--- config.mk ---
export PLATFORM = asap7
export DESIGN_NAME = avg8_pwm
export DESIGN_NICKNAME = d
export VERILOG_FILES = /design/src/rtl/avg8_pwm_pkg.sv /design/src/rtl/pwm8_gen.sv /design/src/rtl/avg8_pwm.sv
export SDC_FILE = /design/constraint.sdc
export NUM_CORES = 1
export LEC_CHECK = 0
export BUFFER_PORTS_ARGS = -buffer_cell BUFx2_ASAP7_75t_R
export CAP_MARGIN = 40
export CELL_PAD_IN_SITES_DETAIL_PLACEMENT = 0
export CELL_PAD_IN_SITES_GLOBAL_PLACEMENT = 1
export CORE_UTILIZATION = 25
export CORNER = WC
export CTS_BUF_LIST = BUFx8_ASAP7_75t_R BUFx16f_ASAP7_75t_R
export DETAILED_ROUTE_END_ITERATION = 8
export GPL_ROUTABILITY_DRIVEN = 0
export HOLD_SLACK_MARGIN = 15.0
export MAX_ROUTING_LAYER = M5
export PLACE_DENSITY = 0.47
export SKIP_LAST_GASP = 1
export SLEW_MARGIN = 25
export SYNTH_ARGS = -nofsm -noshare
export SYNTH_HDL_FRONTEND = slang
export SYNTH_SLANG_ARGS = --single-unit
--- constraint.sdc ---
# times in ps, capacitances in fF
create_clock -name CLK -period 650 [get_ports CLK]
set_input_delay 162.5 -clock CLK [delete_from_list [all_inputs] [get_ports CLK]]
set_output_delay 162.5 -clock CLK [all_outputs]
set_load 3 [all_outputs]
--- src/rtl/avg8_pwm_pkg.sv ---
// avg8_pwm_pkg: shared widths and types for the tachometer averager and the PWM generator.
package avg8_pwm_pkg;

    localparam int unsigned SAMPLE_W   = 8;
    localparam int unsigned SUM_W      = 11;
    localparam int unsigned PWM_PERIOD = 256;
    localparam int unsigned HIST_DEPTH = 8;

    typedef logic [SAMPLE_W-1:0] sample_t;
    typedef logic [SUM_W-1:0]    sum_t;

endpackage

--- src/rtl/pwm8_gen.sv ---
// pwm8_gen: free-running 8-bit PWM with a registered output.
//   clk_i  : clock, rising edge
//   rst_ni : asynchronous active-low reset
//   duty_i : requested high time in clocks per 256-clock period
//   pwm_o  : PWM waveform, high for duty_eff clocks from the period start
// Build option AVG8_PWM_DUTY_SYNC_EN: when defined, duty_i is sampled only when
// the counter is at 255, so a duty change lands on the next period boundary.
module pwm8_gen
    import avg8_pwm_pkg::*;
(
    input  logic    clk_i,
    input  logic    rst_ni,
    input  sample_t duty_i,
    output logic    pwm_o
);

    sample_t cnt_q, cnt_d;
    logic    pwm_q, pwm_d;
    sample_t duty_eff;

`ifdef AVG8_PWM_DUTY_SYNC_EN
    localparam sample_t CNT_MAX = SAMPLE_W'(PWM_PERIOD - 1);

    sample_t duty_eff_q, duty_eff_d;

    // Duty reload only at the last count so every period is whole.
    always_comb begin
        duty_eff_d = duty_eff_q;
        if (cnt_q == CNT_MAX) begin
            duty_eff_d = duty_i;
        end
    end

    always_ff @(posedge clk_i or negedge rst_ni) begin
        if (!rst_ni) begin
            duty_eff_q <= '0;
        end else begin
            duty_eff_q <= duty_eff_d;
        end
    end

    assign duty_eff = duty_eff_q;
`else
    assign duty_eff = duty_i;
`endif

    // Counter wraps naturally at 255 -> 0; the compare is registered.
    always_comb begin
        cnt_d = cnt_q + SAMPLE_W'(1);
        pwm_d = (cnt_q < duty_eff);
    end

    always_ff @(posedge clk_i or negedge rst_ni) begin
        if (!rst_ni) begin
            cnt_q <= '0;
            pwm_q <= 1'b0;
        end else begin
            cnt_q <= cnt_d;
            pwm_q <= pwm_d;
        end
    end

    assign pwm_o = pwm_q;

endmodule

--- src/rtl/avg8_pwm.sv ---
// avg8_pwm: 8-sample moving average of a strobed tachometer count plus an
// independent 8-bit PWM generator on the same clock.
//   CLK         : clock, rising edge
//   RST_N       : asynchronous active-low reset
//   SAMPLE_STB  : one-cycle strobe capturing SAMPLE_IN
//   SAMPLE_IN   : new sample (pulse count)
//   AVERAGE_OUT : floor of the mean of the last 8 captured samples
//   DUTY_CYCLE  : PWM high time in clocks per 256-clock period
//   PWM_OUT     : registered PWM waveform
// Build option AVG8_PWM_DUTY_SYNC_EN selects period-boundary duty updates (see pwm8_gen).
module avg8_pwm
    import avg8_pwm_pkg::*;
#(
    parameter int unsigned W      = 8,
    parameter int unsigned N_LOG2 = 3
) (
    input  logic         CLK,
    input  logic         RST_N,
    input  logic         SAMPLE_STB,
    input  logic [W-1:0] SAMPLE_IN,
    output logic [W-1:0] AVERAGE_OUT,
    input  logic [W-1:0] DUTY_CYCLE,
    output logic         PWM_OUT
);

    sample_t hist_q [HIST_DEPTH];
    sample_t hist_d [HIST_DEPTH];
    sum_t    sum_q, sum_d;

    // Running sum: add the new sample, drop the one falling off the end.
    // The result is never negative and never exceeds 8*255, so 11 bits suffice.
    always_comb begin
        sum_d = sum_q;
        for (int unsigned i = 0; i < HIST_DEPTH; i++) begin
            hist_d[i] = hist_q[i];
        end
        if (SAMPLE_STB) begin
            sum_d     = sum_q + SUM_W'(SAMPLE_IN) - SUM_W'(hist_q[HIST_DEPTH-1]);
            hist_d[0] = sample_t'(SAMPLE_IN);
            for (int unsigned i = 1; i < HIST_DEPTH; i++) begin
                hist_d[i] = hist_q[i-1];
            end
        end
    end

    always_ff @(posedge CLK or negedge RST_N) begin
        if (!RST_N) begin
            sum_q <= '0;
            for (int unsigned i = 0; i < HIST_DEPTH; i++) begin
                hist_q[i] <= '0;
            end
        end else begin
            sum_q <= sum_d;
            for (int unsigned i = 0; i < HIST_DEPTH; i++) begin
                hist_q[i] <= hist_d[i];
            end
        end
    end

    // Divide by 8 is a plain bit slice of the registered sum (floor).
    assign AVERAGE_OUT = sum_q[N_LOG2 +: W];

    pwm8_gen u_pwm (
        .clk_i  (CLK),
        .rst_ni (RST_N),
        .duty_i (sample_t'(DUTY_CYCLE)),
        .pwm_o  (PWM_OUT)
    );

endmodule

==> results of run 1 <==
## power groups by stage
stage	combinational [uW]	clock (uW)	sequential (uW)
after floorplan	178	0	155
after global placement	208	0	157
after detailed placement	208	0	157
after CTS	208	95.3	155
after global routing	218	99.1	156
final	206	92.4	154
## kinds of logic after synthesis
kind of cell	count (synthesis)	synth area share [%]
AND/OR/NAND/NOR	97	13.9
AO/OA/AOI/OAI	94	16.2
flip-flops	84	51.9
buffers and inverters	75	6.65
XOR/XNOR	24	6.36
adder cells (fa/ha/maj)	19	5.01
other	1	0.0712
## final cells by class
type / instances / area (um2) / share of cell area (%)
tap: 114 / 3.32 / 4.58
inverter: 50 / 2.27 / 3.14
tie: 84 / 3.67 / 5.07
multi-input combinational: 234 / 25.4 / 35.1
clock inverter: 7 / 0.948 / 1.31
clock buffer: 9 / 1.57 / 2.17
timing repair buffer: 44 / 3.46 / 4.76
sequential: 84 / 31.8 / 43.9
## routing by layer
layer	wire length (um)	GRT usage, %	vias to the layer above
M2	455	9.63	2031
M1	-	-	1355
M3	490	7.93	92
M6	0	-	0
M7	0	-	-
M5	23	1.17	0
M4	41	1.30	18
## worst max-delay path, delay by kind of cell
family | cells | cell delay (ps)
buf+inv | 3 | 81
simple gates | 1 | 46
compound gates | 3 | 112
fa+ha+maj | 4 | 210
xor+xnor | 1 | 31
## placed cells by master (no fill, tap or decap), types with 7 or more instances in the layout
cell          n
OA21x2       51
MAJx2        11
XNOR2x2       7
TIEHIx1      84
NOR2x1       16
NAND2x1      50
DFFASRHQNx1  84
AND2x2       21
INVx1        47
BUFx2        39
AO21x1       22
FAx1          8
BUFx8         9
AOI21x1       8
XOR2x2       13
## path summary, 6_finish.rpt
path / from / endpoint / slack (ps)
min in group asynchronous: RST_N / hist_q[39] / 114
max in group asynchronous: RST_N / hist_q[12] / 386
worst max-delay path: SAMPLE_IN[1] / sum_q[10] / 52
worst max register to register: hist_q[1] / sum_q[10] / 62
worst min-delay path: hist_q[51] / hist_q[51] / 83
worst min register to register: hist_q[51] / hist_q[51] / 83
## sequential cells by signal, indices dropped and copies added (netlist names)
signal / count
hist_q: 64
sum_q: 11
u_pwm.cnt_q: 8
u_pwm.pwm_o: 1
## cells in the mapped netlist
library cell  instances  share of area (%)
DFFASRHQNx1          84                 52
OA21x2               51                8.5
INVx1                50                3.6
NAND2x1              50                7.1
BUFx2                24                2.8
AO21x1               22                3.1
AND2x2               21                3.0
NOR2x1               16                2.3
XOR2x2               13                3.4
MAJx2                11                2.4
AOI21x1               8                1.5
FAx1                  8                2.7
XNOR2x2               7                1.8
OR2x2                 4               0.57
XNOR2x1               4                1.1
OAI21x1               3               0.57
OR3x1                 3               0.43
AND4x1                2               0.33
AOI211x1              2               0.57
OA211x2               2               0.38
AND3x1                1               0.14
AO21x2                1               0.17
AO221x1               1               0.24
AO22x1                1               0.21
AO31x2                1               0.38
BUFx6f                1               0.24
OA222x2               1               0.28
OA22x2                1               0.24
TIEHIx1               1              0.071
## metrics by stage
step / utilization (%) / cell area (um2) / power (uW) / setup slack, ps
2_1_floorplan: - / 65.1 / 333 / -3.62
3_3_place_gp: 29.1 / 70.0 / 365 / -31.0
3_5_place_dp: 29.1 / 70.0 / 365 / -36.0
4_1_cts: 30.2 / 72.5 / 459 / 51.9
5_1_grt: 30.2 / 72.5 / 473 / 29.8
6_report: 30.2 / 72.5 / 452 / 52.1
==> reports/qor.yml, run 1 <==
setup_path:
  reg2reg_depth: 11
  cp-start-kind: "primary input"
  cp_slowest_cell: "FAx1"
  path_max_fanout: 3
  crit_required_ps: 696
  path_cells: "BUFx2 -> INVx4 -> FAx1 -> INVx1 -> FAx1 -> MAJx2 -> MAJx2 -> AO21x1 -> AO21x2 -> AND4x1 -> OA21x2 -> XNOR2x1"
  slowest_delay_ps: 73
  end_kind: "flop"
  cp.arrival_ps: 644
  crit_type: "primary input to flop"
synthesis:
  synthCells: 394
  synth_seq_cells: 84
  ys_seq_area_share_pct: 51.9
  synth_cell_types: 29
  ys.warnings.count: 1
  syn_area_per_cell_um2: 0.156
  netlist_area_um2: 61.4
detailed_routing:
  remaining_drc_errors: 0
  firstDrtPassIters: 2
  avgViaCountPerCell: 5.58
  drt-initial-drc-count: 74
  wl_um: 1010
  routed-via-count: 3496
  drtAntennaViolNets: 0
  avgRoutedWirePerCell_um: 1.62
clock_network:
  cts.root.buffer_cell: "BUFx8"
  insertion_delay_ps: 78
  post_cts_resized: 0
  cts_setup_buffers: 0
  clk_path_buf_depth: 2
  cts_hold_buf: 0
  numCtsBuffers: 9
  htreeDepth: 3
  cts_num_sinks: 84
  cts_tree: "built"
  clk_pin_slew_ps: 27
power:
  power_per_cell_area_nw_per_um2: 6240
  leakagePower_uw: 0.619
  power_frac_seq_pct: 34.1
  ir_drop_v: 0.00222
  p_clk_share_pct: 20.4
  p_switching_uw: 156
  power_frac_comb_pct: 45.5
  p_int_uw: 296
  switching_share_pct: 34.5
floorplan:
  coreArea_um2: 240
  fp.dieW_um: 17.7
  initial_utilization_pct: 25.6
  die_h_um: 17.7
  dieArea_um2: 312
  ios: 28
  core.rowCount: 57
placement:
  port_buffers: 27
  dp_hpwl_um: 679
  dp_cells: 610
finish:
  nNetsFinal: 534
  finalNonFillerCells: 626
  fill_cells: 1164
  area_growth_pct: 18.1
  drive_above_1_share_pct: 34.4
  antenna_cells: 0
global_routing:
  grt_first_pass_wirelength_um: 1680
  grtUsageTotal_pct: 5.32
  overflow: 0
  grt_pass1_vias: 3420
  grt_max_degree: 77
outcome:
  status: "completed"
timing:
  finalCritPeriodShare_pct: 92.0
  period_needed_ps: 598
  finClkSkew_ps: 4.96
  fmaxAchievable_mhz: 1670
  final.setup.tns_ps: 0
  hold_ws_ps: 82.6
  maxSlewHeadroom_pct: 32.5
  setup_violations: 0
  finalHoldViolCount: 0
  worstMarginPinSlew_ps: 216
  maxSlewViolCount: 0
  rsz0062_at_grt: "no"
worst_hold_path:
  hp-class: "flop to flop"
  min_path_cells: 1
run:
  cap_violations: 0
No activity file was read; power rests on OpenSTA's default activity.
==> run 2, diff against run 1 <==
--- a/config.mk
+++ b/config.mk
@@ -11,12 +11,13 @@
 export CELL_PAD_IN_SITES_GLOBAL_PLACEMENT = 1
 export CORE_UTILIZATION = 25
 export CORNER = WC
-export CTS_BUF_LIST = BUFx8_ASAP7_75t_R BUFx16f_ASAP7_75t_R
+export CTS_BUF_LIST = BUFx8_ASAP7_75t_R
 export DETAILED_ROUTE_END_ITERATION = 8
 export GPL_ROUTABILITY_DRIVEN = 0
 export HOLD_SLACK_MARGIN = 15.0
 export MAX_ROUTING_LAYER = M5
 export PLACE_DENSITY = 0.47
+export RECOVER_POWER = 100
 export SKIP_LAST_GASP = 1
 export SLEW_MARGIN = 25
 export SYNTH_ARGS = -nofsm -noshare
==> reports/qor.yml, run 2 (same netlist as run 1, synthesis figures left out) <==
outcome:
  status: "complete, but fails checks"
  violations: "max-slew violations"
finish:
  top_regs: "hist_q: 64 flops, sum_q: 11 flops, u_pwm.cnt_q: 8 flops"
  fill_cells: 1166
  largest-register: "hist_q"
  nNetsFinal: 534
  largest_reg_flops: 64
  drive_above_1_share_pct: 33.8
  antenna_cells: 0
  final_cell_mix: "DFFASRHQNx1, TIEHIx1, OA21x2"
  area_growth_pct: 17.6
  finalNonFillerCells: 626
  stdcell_area_um2: 72.2
setup_path:
  end_kind: "flop"
  slowest_delay_ps: 79
  cp-start-kind: "primary input"
  crit_type: "primary input to flop"
  cp_slowest_cell: "FAx1"
  path_cells: "BUFx2 -> INVx1 -> FAx1 -> INVx1 -> FAx1 -> MAJx2 -> MAJx2 -> AO21x1 -> AO21x2 -> AND4x1 -> OA21x2 -> XNOR2x1"
  path_max_fanout: 3
  crit_required_ps: 696
  cp.arrival_ps: 653
detailed_routing:
  wl_um: 1010
  drt-initial-drc-count: 80
  avgRoutedWirePerCell_um: 1.61
  firstDrtPassIters: 2
  avgViaCountPerCell: 5.58
  remaining_drc_errors: 0
  drtAntennaViolNets: 0
  routed-via-count: 3491
clock_network:
  clk_path_buf_depth: 2
  clk_pin_slew_ps: 27
  cts_num_sinks: 84
  numCtsBuffers: 9
  cts_tree: "built"
  cts.root.buffer_cell: "BUFx8"
  cts_hold_buf: 0
  htreeDepth: 3
  insertion_delay_ps: 78
  post_cts_resized: 0
  cts_setup_buffers: 0
timing:
  maxSlewHeadroom_pct: -55.8
  setup_violations: 0
  finClkSkew_ps: 4.96
  hold_ws_ps: 82.6
  final.setup.tns_ps: 0
  worstMarginPinSlew_ps: 499
  period_needed_ps: 607
  rsz0062_at_grt: "no"
  finalHoldViolCount: 0
  maxSlewViolCount: 124
  fmaxAchievable_mhz: 1650
  finalCritPeriodShare_pct: 93.4
floorplan:
  ios: 28
  fp.dieW_um: 17.7
  core.rowCount: 57
  die_h_um: 17.7
  initial_utilization_pct: 25.6
  dieArea_um2: 312
  coreArea_um2: 240
worst_hold_path:
  hp-class: "flop to flop"
power:
  leakagePower_uw: 0.611
  power_per_cell_area_nw_per_um2: 6270
  power.total_uw: 452
  ir_drop_v: 0.00213
placement:
  dp_hpwl_um: 679
  dp_cells: 610
  port_buffers: 27
  postPlaceCellArea_um2: 70.0
global_routing:
  grt_pass1_vias: 3420
  grt_first_pass_wirelength_um: 1680
  grtUsageTotal_pct: 5.32
  grt_max_degree: 77
  overflow: 0
run:
  cap_violations: 0
-- run 2: cell types whose count changed in the layout (fill, tap and decap cells not counted) --
| cell | change |
|---|---|
| BUFx2 | +5 |
| INVx2 | -1 |
| INVx1 | +3 |
| INVx4 | -1 |
| BUFx5 | -1 |
| INVx3 | -1 |
| BUFx4 | -2 |
| BUFx6f | -2 |
-- run 2: routing by layer --
metal  wire length [um]  GRT usage, %  vias up  share of wire [%]
M1                    -             -     1355                  -
M2                  455          9.63     2027                 45
M3                  490          7.93       91                 49
M4                   41          1.30       18                4.1
M5                   23          1.17        0                2.3
M6                    0             -        0                  0
M7                    0             -        -                  0
-- run 2: report_power, final --
part | internal, uW | switching (uW)
sequential | 136 | 18.1
clock | 42.7 | 49.6
combinational | 117 | 88.0
-- run 2: area by class of cell --
cell class,instances,area [um2],share of cell area [%]
clock buffers,9,1.57,2.18
clock inverters,7,0.948,1.31
inverters,50,2.19,3.03
multi-input cells,234,25.4,35.2
flip-flops and latches,84,31.8,44.1
well taps,114,3.32,4.61
tie cells,84,3.67,5.09
repair buffers,44,3.21,4.44
-- run 2: worst max-delay path: cells and delay by family --
kind / cells / cell delay, ps
buffers and inverters: 3 / 84
and+or+nand+nor: 1 / 46
xor gates and xnor gates: 1 / 32
AOI/OAI and AO/OA: 3 / 112
adders and majority gates: 4 / 215
-- run 2: stage by stage --
stage / utilization, % / worst slack (ps)
after detailed placement: 29.1 / -36.0
after floorplan: - / -3.62
after global routing: 30.1 / 17.9
final: 30.1 / 42.9
after global placement: 29.1 / -31.0
after CTS: 30.2 / 51.9
-- run 2: worst paths after layout --
kind,slack [ps],depth (start not counted),startpoint,endpoint
hold / removal,83,1,hist_q[51],hist_q[51]
setup / recovery,43,12,SAMPLE_IN[1],sum_q[10]
hold reg to reg,83,1,hist_q[51],hist_q[51]
min in group asynchronous,153,1,RST_N,hist_q[39]
max in group asynchronous,235,2,RST_N,hist_q[12]
setup reg to reg,62,11,hist_q[1],sum_q[10]
==> run 3, diff against run 2 <==
--- a/config.mk
+++ b/config.mk
@@ -5,18 +5,19 @@
 export SDC_FILE = /design/constraint.sdc
 export NUM_CORES = 1
 export LEC_CHECK = 0
-export BUFFER_PORTS_ARGS = -buffer_cell BUFx2_ASAP7_75t_R
 export CAP_MARGIN = 40
 export CELL_PAD_IN_SITES_DETAIL_PLACEMENT = 0
 export CELL_PAD_IN_SITES_GLOBAL_PLACEMENT = 1
+export CORE_MARGIN = 1
 export CORE_UTILIZATION = 25
 export CORNER = WC
 export CTS_BUF_LIST = BUFx8_ASAP7_75t_R
 export DETAILED_ROUTE_END_ITERATION = 8
+export DONT_BUFFER_PORTS = 1
 export GPL_ROUTABILITY_DRIVEN = 0
 export HOLD_SLACK_MARGIN = 15.0
 export MAX_ROUTING_LAYER = M5
-export PLACE_DENSITY = 0.47
+export PLACE_DENSITY = 0.46
 export RECOVER_POWER = 100
 export SKIP_LAST_GASP = 1
 export SLEW_MARGIN = 25
==> reports/qor.yml, run 3 (same netlist as run 1, synthesis figures left out) <==
outcome:
  status: "completed"
placement:
  dp_hpwl_um: 632
  port_buffers: 0
detailed_routing:
  drtAntennaViolNets: 0
  wl_um: 989
  firstDrtPassIters: 2
  remaining_drc_errors: 0
  avgViaCountPerCell: 5.79
  dr_wl_m4_um: 55
  drt-initial-drc-count: 66
  route.m3.wl_um: 466
  m2_length_um: 438
  avgRoutedWirePerCell_um: 1.68
  routed-via-count: 3416
global_routing:
  overflow: 0
  grt_pass1_vias: 3350
  grt_first_pass_wirelength_um: 1650
  grtUsageTotal_pct: 5.23
  grt_max_degree: 99
floorplan:
  initial_utilization_pct: 25.6
  die_h_um: 17.7
  dieArea_um2: 312
  coreArea_um2: 240
  core.rowCount: 57
  ios: 28
  fp.dieW_um: 17.7
finish:
  largest-register: "hist_q"
  fill_cells: 1144
  antenna_cells: 0
  area_growth_pct: 13.0
  drive_above_1_share_pct: 29.0
  final_cell_mix: "DFFASRHQNx1, TIEHIx1, OA21x2"
  largest_reg_flops: 64
  top_regs: "hist_q: 64 flops, sum_q: 11 flops, u_pwm.cnt_q: 8 flops"
  nNetsFinal: 499
setup_path:
  path_max_fanout: 3
  r2r_start: "hist_q[1]"
  end_kind: "flop"
  reg2reg_depth: 11
  rr_endpoint: "sum_q[10]"
  crit_type: "flop to flop"
  crit_required_ps: 697
  path_cells: "INVx1 -> FAx1 -> INVx1 -> FAx1 -> MAJx2 -> MAJx2 -> AO21x1 -> AO21x1 -> AND4x1 -> OA21x2 -> XNOR2x1"
  cp_slowest_cell: "DFFASRHQNx1"
  rrSetupSlack_ps: 49
  slowest_delay_ps: 86
  cp-start-kind: "flop"
  cp.arrival_ps: 648
power:
  power_per_cell_area_nw_per_um2: 6190
  leakagePower_uw: 0.575
  ir_drop_v: 0.00235
clock_network:
  clk_pin_slew_ps: 27
  clk_path_buf_depth: 2
  cts_setup_buffers: 0
  insertion_delay_ps: 78
  cts_tree: "built"
  cts_hold_buf: 0
  cts.root.buffer_cell: "BUFx8"
  htreeDepth: 3
  post_cts_resized: 0
  numCtsBuffers: 9
  cts_num_sinks: 84
timing:
  hold_ws_ps: 52.2
  finClkSkew_ps: 4.83
  maxSlewHeadroom_pct: 3.14
  maxSlewViolCount: 0
  rsz0062_at_grt: "no"
  finalCritPeriodShare_pct: 92.4
  worstMarginPinSlew_ps: 310
  fmaxAchievable_mhz: 1660
  finalHoldViolCount: 0
  period_needed_ps: 601
  final.setup.tns_ps: 0
  setup_violations: 0
run:
  cap_violations: 0
worst_hold_path:
  hp-class: "primary input to asynchronous set/reset pin"
[run 3: changes by cell type in the layout (fill, tap and decap cells not counted), moves of 2 or more]
cell   previous run  this run
BUFx2            44         9
INVx4             0         2
INVx1            50        48
INVx5             4         1
[run 3: how the worst max path moves through the flow]
| stage | from | end |
|---|---|---|
| 2_1_floorplan | SAMPLE_IN[2] | sum_q[8] |
| 3_3_place_gp | SAMPLE_IN[5] | sum_q[9] |
| 3_5_place_dp | SAMPLE_IN[5] | sum_q[9] |
| 4_1_cts | sum_q[5] | sum_q[9] |
| 5_1_grt | hist_q[1] | sum_q[10] |
| 6_report | hist_q[1] | sum_q[10] |
[run 3: per-stage QoR]
| stage | util, % | power (uW) | instance area [um2] | std cells | setup slack, ps |
|---|---|---|---|---|---|
| after floorplan | - | 333 | 65.1 | 477 | -3.62 |
| after global routing | 28.9 | 448 | 69.4 | 590 | 23.0 |
| after global placement | 28.0 | 345 | 67.3 | 575 | -2.63 |
| final | 28.9 | 429 | 69.4 | 590 | 49.2 |
| after CTS | 28.9 | 435 | 69.5 | 590 | 46.1 |
| after detailed placement | 28.0 | 345 | 67.3 | 575 | -8.07 |
[run 3: critical path, delay by kind of cell (launching register included)]
family	cells	cell delay (ps)
DFF	1	86
adders and majority gates	4	217
and+or+nand+nor	1	50
AOI/OAI and AO/OA	3	118
buffers and inverters	2	68
xor gates and xnor gates	1	31
[run 3: area by class of cell]
| class | instances | area [um2] | share of cell area (%) |
|---|---|---|---|
| Inverter | 50 | 2.25 | 3.24 |
| Multi-Input combinational cell | 234 | 25.4 | 36.6 |
| Sequential cell | 84 | 31.8 | 45.9 |
| Timing Repair Buffer | 9 | 0.656 | 0.946 |
| Clock buffer | 10 | 1.75 | 2.52 |
| Tie cell | 84 | 3.67 | 5.30 |
| Tap cell | 114 | 3.32 | 4.79 |
| Clock inverter | 5 | 0.452 | 0.652 |
[run 3: where the power goes]
group | switching [uW] | internal, uW | total (uW) | leakage (uW)
Clock | 44.5 | 44.2 | 88.8 | 0.0404
Combinational | 79.7 | 106 | 186 | 0.313
Sequential | 18.3 | 136 | 154 | 0.222
[run 3: metal layers]
| layer | up-vias | global-route usage, % | part of all wire, % |
|---|---|---|---|
| M1 | 1283 | - | - |
| M2 | 2025 | 9.23 | 44 |
| M3 | 83 | 7.54 | 47 |
| M4 | 25 | 1.69 | 5.6 |
| M5 | 0 | 1.35 | 2.9 |
| M6 | 0 | - | 0 |
| M7 | - | - | 0 |
